[config.mk]
export PLATFORM = ihp-sg13g2
export DESIGN_NAME = dma_copy_engine
export DESIGN_NICKNAME = d
export VERILOG_FILES = /design/src/rtl/dma_copy_engine.sv
export SDC_FILE = /design/constraint.sdc
export NUM_CORES = 1
export LEC_CHECK = 0
export BUFFER_PORTS_ARGS = -buffer_cell sg13g2_buf_2
export CAP_MARGIN = 20
export CORE_MARGIN = 30
export CORE_UTILIZATION = 35
export CTS_BUF_LIST = sg13g2_buf_16
export CTS_CLUSTER_DIAMETER = 200
export DETAILED_ROUTE_END_ITERATION = 10
export SLEW_MARGIN = 20
export SYNTH_ARGS = -nofsm -noshare
export SYNTH_HDL_FRONTEND = slang
export SYNTH_SLANG_ARGS = --single-unit
[constraint.sdc]
create_clock -name clk -period 3.1 [get_ports clk]
set_clock_uncertainty 0.2 [all_clocks]
set_input_delay 0.62 -clock clk [delete_from_list [all_inputs] [get_ports clk]]
set_output_delay 0.62 -clock clk [all_outputs]
set_load 0.01 [all_outputs]
[src/rtl/dma_copy_engine.sv]
// rtl/dma_copy_engine.sv - word-granular memory-to-memory DMA engine with CPU register window
module dma_copy_engine #(
    parameter int                ADDR_W   = 8,
    parameter int                DATA_W   = 32,
    parameter logic [ADDR_W-1:0] REG_BASE = 8'hF0
) (
    input  logic              clk,
    input  logic              rst,
    input  logic [ADDR_W-1:0] cpu_addr,
    input  logic [DATA_W-1:0] cpu_wdata,
    input  logic              cpu_we,
    output logic [DATA_W-1:0] cpu_rdata,
    output logic              breq,
    input  logic              bgnt,
    output logic [ADDR_W-1:0] mem_addr,
    output logic              mem_re,
    output logic              mem_we,
    output logic [DATA_W-1:0] mem_wdata,
    input  logic [DATA_W-1:0] mem_rdata,
    output logic              eop
);

    typedef enum logic [2:0] {S_IDLE, S_REQ, S_RD, S_CAP, S_WR, S_DONE} state_t;

    state_t            state_q;
    logic [ADDR_W-1:0] src_q, dst_q, addr_q;
    logic [DATA_W-1:0] len_q, buf_q;
    logic              done_q, breq_q, re_q, we_q, eop_q;

    logic       in_win;
    logic [1:0] sel;
    logic       words_nz, last_word, busy;

    assign in_win    = (cpu_addr[ADDR_W-1:4] == REG_BASE[ADDR_W-1:4]) && (cpu_addr[1:0] == 2'b00);
    assign sel       = cpu_addr[3:2];
    assign words_nz  = |len_q[DATA_W-1:2];
    assign last_word = (len_q[DATA_W-1:2] == (DATA_W-2)'(1));
    assign busy      = (state_q != S_IDLE);

    always_comb begin
        cpu_rdata = '0;
        if (in_win) begin
            case (sel)
                2'd0:    cpu_rdata = {{(DATA_W-ADDR_W){1'b0}}, src_q};
                2'd1:    cpu_rdata = {{(DATA_W-ADDR_W){1'b0}}, dst_q};
                2'd2:    cpu_rdata = len_q;
                default: cpu_rdata = {{(DATA_W-2){1'b0}}, done_q, busy};
            endcase
        end
    end

    assign breq      = breq_q;
    assign mem_re    = re_q;
    assign mem_we    = we_q;
    assign mem_addr  = addr_q;
    assign mem_wdata = we_q ? buf_q : '0;
    assign eop       = eop_q;

    // Outputs are registered alongside the state so they describe the state being entered.
    always_ff @(posedge clk or posedge rst) begin
        if (rst) begin
            state_q <= S_IDLE;
            src_q   <= '0;
            dst_q   <= '0;
            len_q   <= '0;
            buf_q   <= '0;
            addr_q  <= '0;
            done_q  <= 1'b0;
            breq_q  <= 1'b0;
            re_q    <= 1'b0;
            we_q    <= 1'b0;
            eop_q   <= 1'b0;
        end else begin
            breq_q <= 1'b0;
            re_q   <= 1'b0;
            we_q   <= 1'b0;
            eop_q  <= 1'b0;
            addr_q <= '0;
            case (state_q)
                S_IDLE: begin
                    if (cpu_we && in_win) begin
                        case (sel)
                            2'd0: src_q <= {cpu_wdata[ADDR_W-1:2], 2'b00};
                            2'd1: dst_q <= {cpu_wdata[ADDR_W-1:2], 2'b00};
                            2'd2: len_q <= cpu_wdata;
                            default: begin
                                if (cpu_wdata[0]) begin
                                    done_q <= 1'b0;
                                    if (words_nz) begin
                                        state_q <= S_REQ;
                                        breq_q  <= 1'b1;
                                    end else begin
                                        state_q <= S_DONE;
                                        eop_q   <= 1'b1;
                                    end
                                end
                            end
                        endcase
                    end
                end
                S_REQ: begin
                    breq_q <= 1'b1;
                    if (bgnt) begin
                        state_q <= S_RD;
                        re_q    <= 1'b1;
                        addr_q  <= src_q;
                    end
                end
                S_RD: begin
                    breq_q  <= 1'b1;
                    state_q <= S_CAP;
                end
                S_CAP: begin
                    breq_q  <= 1'b1;
                    buf_q   <= mem_rdata;
                    state_q <= S_WR;
                    we_q    <= 1'b1;
                    addr_q  <= dst_q;
                end
                S_WR: begin
                    src_q <= src_q + ADDR_W'(4);
                    dst_q <= dst_q + ADDR_W'(4);
                    len_q <= len_q - DATA_W'(4);
                    if (last_word) begin
                        state_q <= S_DONE;
                        eop_q   <= 1'b1;
                    end else begin
                        // Grant is only re-checked here, between words.
                        breq_q <= 1'b1;
                        if (bgnt) begin
                            state_q <= S_RD;
                            re_q    <= 1'b1;
                            addr_q  <= src_q + ADDR_W'(4);
                        end else begin
                            state_q <= S_REQ;
                        end
                    end
                end
                S_DONE: begin
                    done_q  <= 1'b1;
                    state_q <= S_IDLE;
                end
                default: state_q <= S_IDLE;
            endcase
        end
    end

endmodule

==> results.yml <==
outcome:
  outcome: "finished, violations left"
  violations: "fanout limit"
logic_synthesis:
  synthFlopType: "dfrbpq_1"
  synth_cells: 609
  yosysSeqAreaShare_pct: 46.2
  netlist_area_mm2: 0.00966
  syn_avg_cell_area_um2: 15.9
  yosys_warnings: 1
  yosys-top-cells-area: "dfrbpq_1 (46%), mux2_1 (7.5%), and2_1 (5.0%), nand3_1 (3.9%), o21ai_1 (3.1%)"
  yosys.area.top_type: "dfrbpq_1"
  synth_most_common_cell: "dfrbpq_1"
  synth.net_count: 685
  ys_seq_elements: 91
  synth_cell_types: 33
  synthTopCellsByCount: "dfrbpq_1 (91), and2_1 (53), nand2_1 (41), nand3_1 (41)"
  synth.top_cell.area_share_pct: 46.2
power_and_ir_drop:
  p_leak_nw: 1010
  total_power_mw: 4.65
  irDropWorstVdd_mv: 3.98
  p_per_area_mw_per_mm2: 392
clock_tree:
  clockBufferDepth: 2
  cts_tree: "done"
  clk_pin_slew_ns: 0.02
  cts_htree_levels: 4
  ctsResizeCount: 0
  cts_made_buffers: 17
  ctsHoldBuffers: 0
  clock_latency_ns: 0.22
  cts_setup_buffers: 0
  cts_root_buffer: "buf_16"
  clock-sinks: 91
timing:
  setup_ws_ns: 0.693
  drv_slew: 0
  slew_headroom_pct: 83.9
  fin_crit_sh_pct: 77.6
  drv_fanout: 1
  finalHoldViolCount: 0
  fmax_mhz: 415
  hold_ws_ns: 0.114
  setup_tns_ns: 0
  rsz0062_at_grt: "false"
  worst_pin_slew_ns: 0.403
  setup_viol: 0
  period_needed_ns: 2.41
finish:
  seq_area_mm2: 0.00446
  antenna_cells: 0
  n_fill_cell: 1653
  fin_area_mm2: 0.0119
  syn_to_final_growth_pct: 22.9
  final_nets: 865
  multi_input_area_mm2: 0.00461
  drive_gt1_share_pct: 22.9
setup_path:
  critical_path.endpoint_type: "output port"
  slowest_delay_ns: 0.32
  cp.required_ns: 2.28
  crit_slowest_cell: "nor2_1"
  crit_arrival_ns: 1.59
  cp_cell_sequence: "buf_2 > inv_1 > nor2_1 > a22oi_1 > nor2_1 > buf_2"
  crit_type: "in -> out"
  crit_fanout: 8
  crit_buf_inv: 3
  critPathTopFamily: "simple AND/OR/NAND/NOR gates"
  start_kind: "input port"
detailed_routing:
  dr.first_iter.drc_count: 197
  drt_wl_total_mm: 26.2
  vias: 5146
  drt_pass1_iterations: 5
  ant_nets: 0
  drc: 0
  viasPerCell: 6.50
  wl_per_cell_um: 33.1
die:
  std_cell_rows: 43
  start_util_pct: 35.9
  fp.dieW_um: 226
  coreArea_mm2: 0.0269
  die_h_um: 226
  dieArea_mm2: 0.0511
  nWellTaps: 0
  ios: 152
grt:
  grt_pass1_wl_mm: 38.2
  antenna_found_initial: 0
  grt_max_degree: 17
  grt_overflow: 0
  grt_use_total_pct: 6.72
  grt_pass1_vias: 5224
placement:
  place_area_mm2: 0.0111
  finalWeightedCongestion: 0.579
  dp_slack_ns: 0.700
  dp_hpwl_mm: 21.4
  io_buffers: 151
hold_path:
  hp-class: "reg -> reg"
run:
  cap_violations: 0
==> metal layers <==
layer | wire length (µm) | GRT usage, %
Metal2 | 12300 | 15.4
Metal3 | 13000 | 11.8
Metal4 | 893 | 0.0171
Metal5 | 0 | 0
==> layout by cell type, fill, tap and decap left out <==
cell type / n
nor4_1: 7
nand3_1: 41
nor2_1: 34
and4_1: 5
or2_1: 8
a22oi_1: 19
nand2b_2: 1
and3_1: 4
mux2_1: 40
or4_1: 9
nand3b_1: 3
a21oi_2: 1
a221oi_1: 19
buf_16: 17
nor4_2: 7
xnor2_1: 1
nand2_1: 41
nand2b_1: 10
nand4_1: 16
or3_1: 4
a21oi_1: 31
buf_1: 63
a21o_1: 9
nor2b_1: 3
dfrbpq_1: 91
tielo: 1
o21ai_1: 33
nor3_1: 30
nor3_2: 3
nor2_2: 1
buf_2: 151
inv_1: 36
and2_1: 53
==> logic make-up (layout without fill, tap and decap cells) <==
family | after synthesis | count (layout) | synth area share [%]
buffers and inverters | 84 | 267 | 6.03
muxes | 40 | 40 | 7.51
AOI/OAI and AO/OA | 112 | 112 | 12.3
DFF | 91 | 91 | 46.2
other | 1 | 1 | 0.0751
xor gates and xnor gates | 1 | 1 | 0.150
and+or+nand+nor | 280 | 280 | 27.7
==> registers in the layout (all words and copies together), names as in the netlist <==
signal    count
buf_q        32
mem_re        1
src_q         6
breq          1
state_q       3
eop           1
dst_q         6
done_q        1
mem_we        1
mem_addr      7
len_q        32
==> through the flow <==
stage,cells,util [%]
floorplan,609,-
global placement,770,41.1
detailed placement,770,41.1
CTS,792,44.1
global route,792,44.1
finish,792,44.1
==> report_power, final <==
part,switching (mW),internal (mW)
Combinational,0.548,0.495
Sequential,0.256,2.19
Clock,0.365,0.795
==> layout make-up <==
class / count / area share (%)
flip-flops and latches: 91 / 37.6
inverters: 31 / 1.42
tie cells: 1 / 0.0611
clock inverters: 5 / 0.229
repair buffers: 214 / 15.4
multi-input cells: 433 / 38.9
clock buffers: 17 / 6.50
==> worst paths after layout <==
check                       startpoint           end  slack [ns]  cells past startpoint
setup / recovery           cpu_addr[3]  cpu_rdata[2]        0.69                      6
hold / removal                buf_q[4]      buf_q[4]        0.11                      1
setup reg to reg            state_q[2]     len_q[17]        1.17                      8
hold reg to reg               buf_q[4]      buf_q[4]        0.11                      1
max in group asynchronous          rst   mem_addr[7]        1.56                      4
min in group asynchronous          rst      len_q[2]        0.78                      3
No activity file was read; power rests on OpenSTA's default activity.
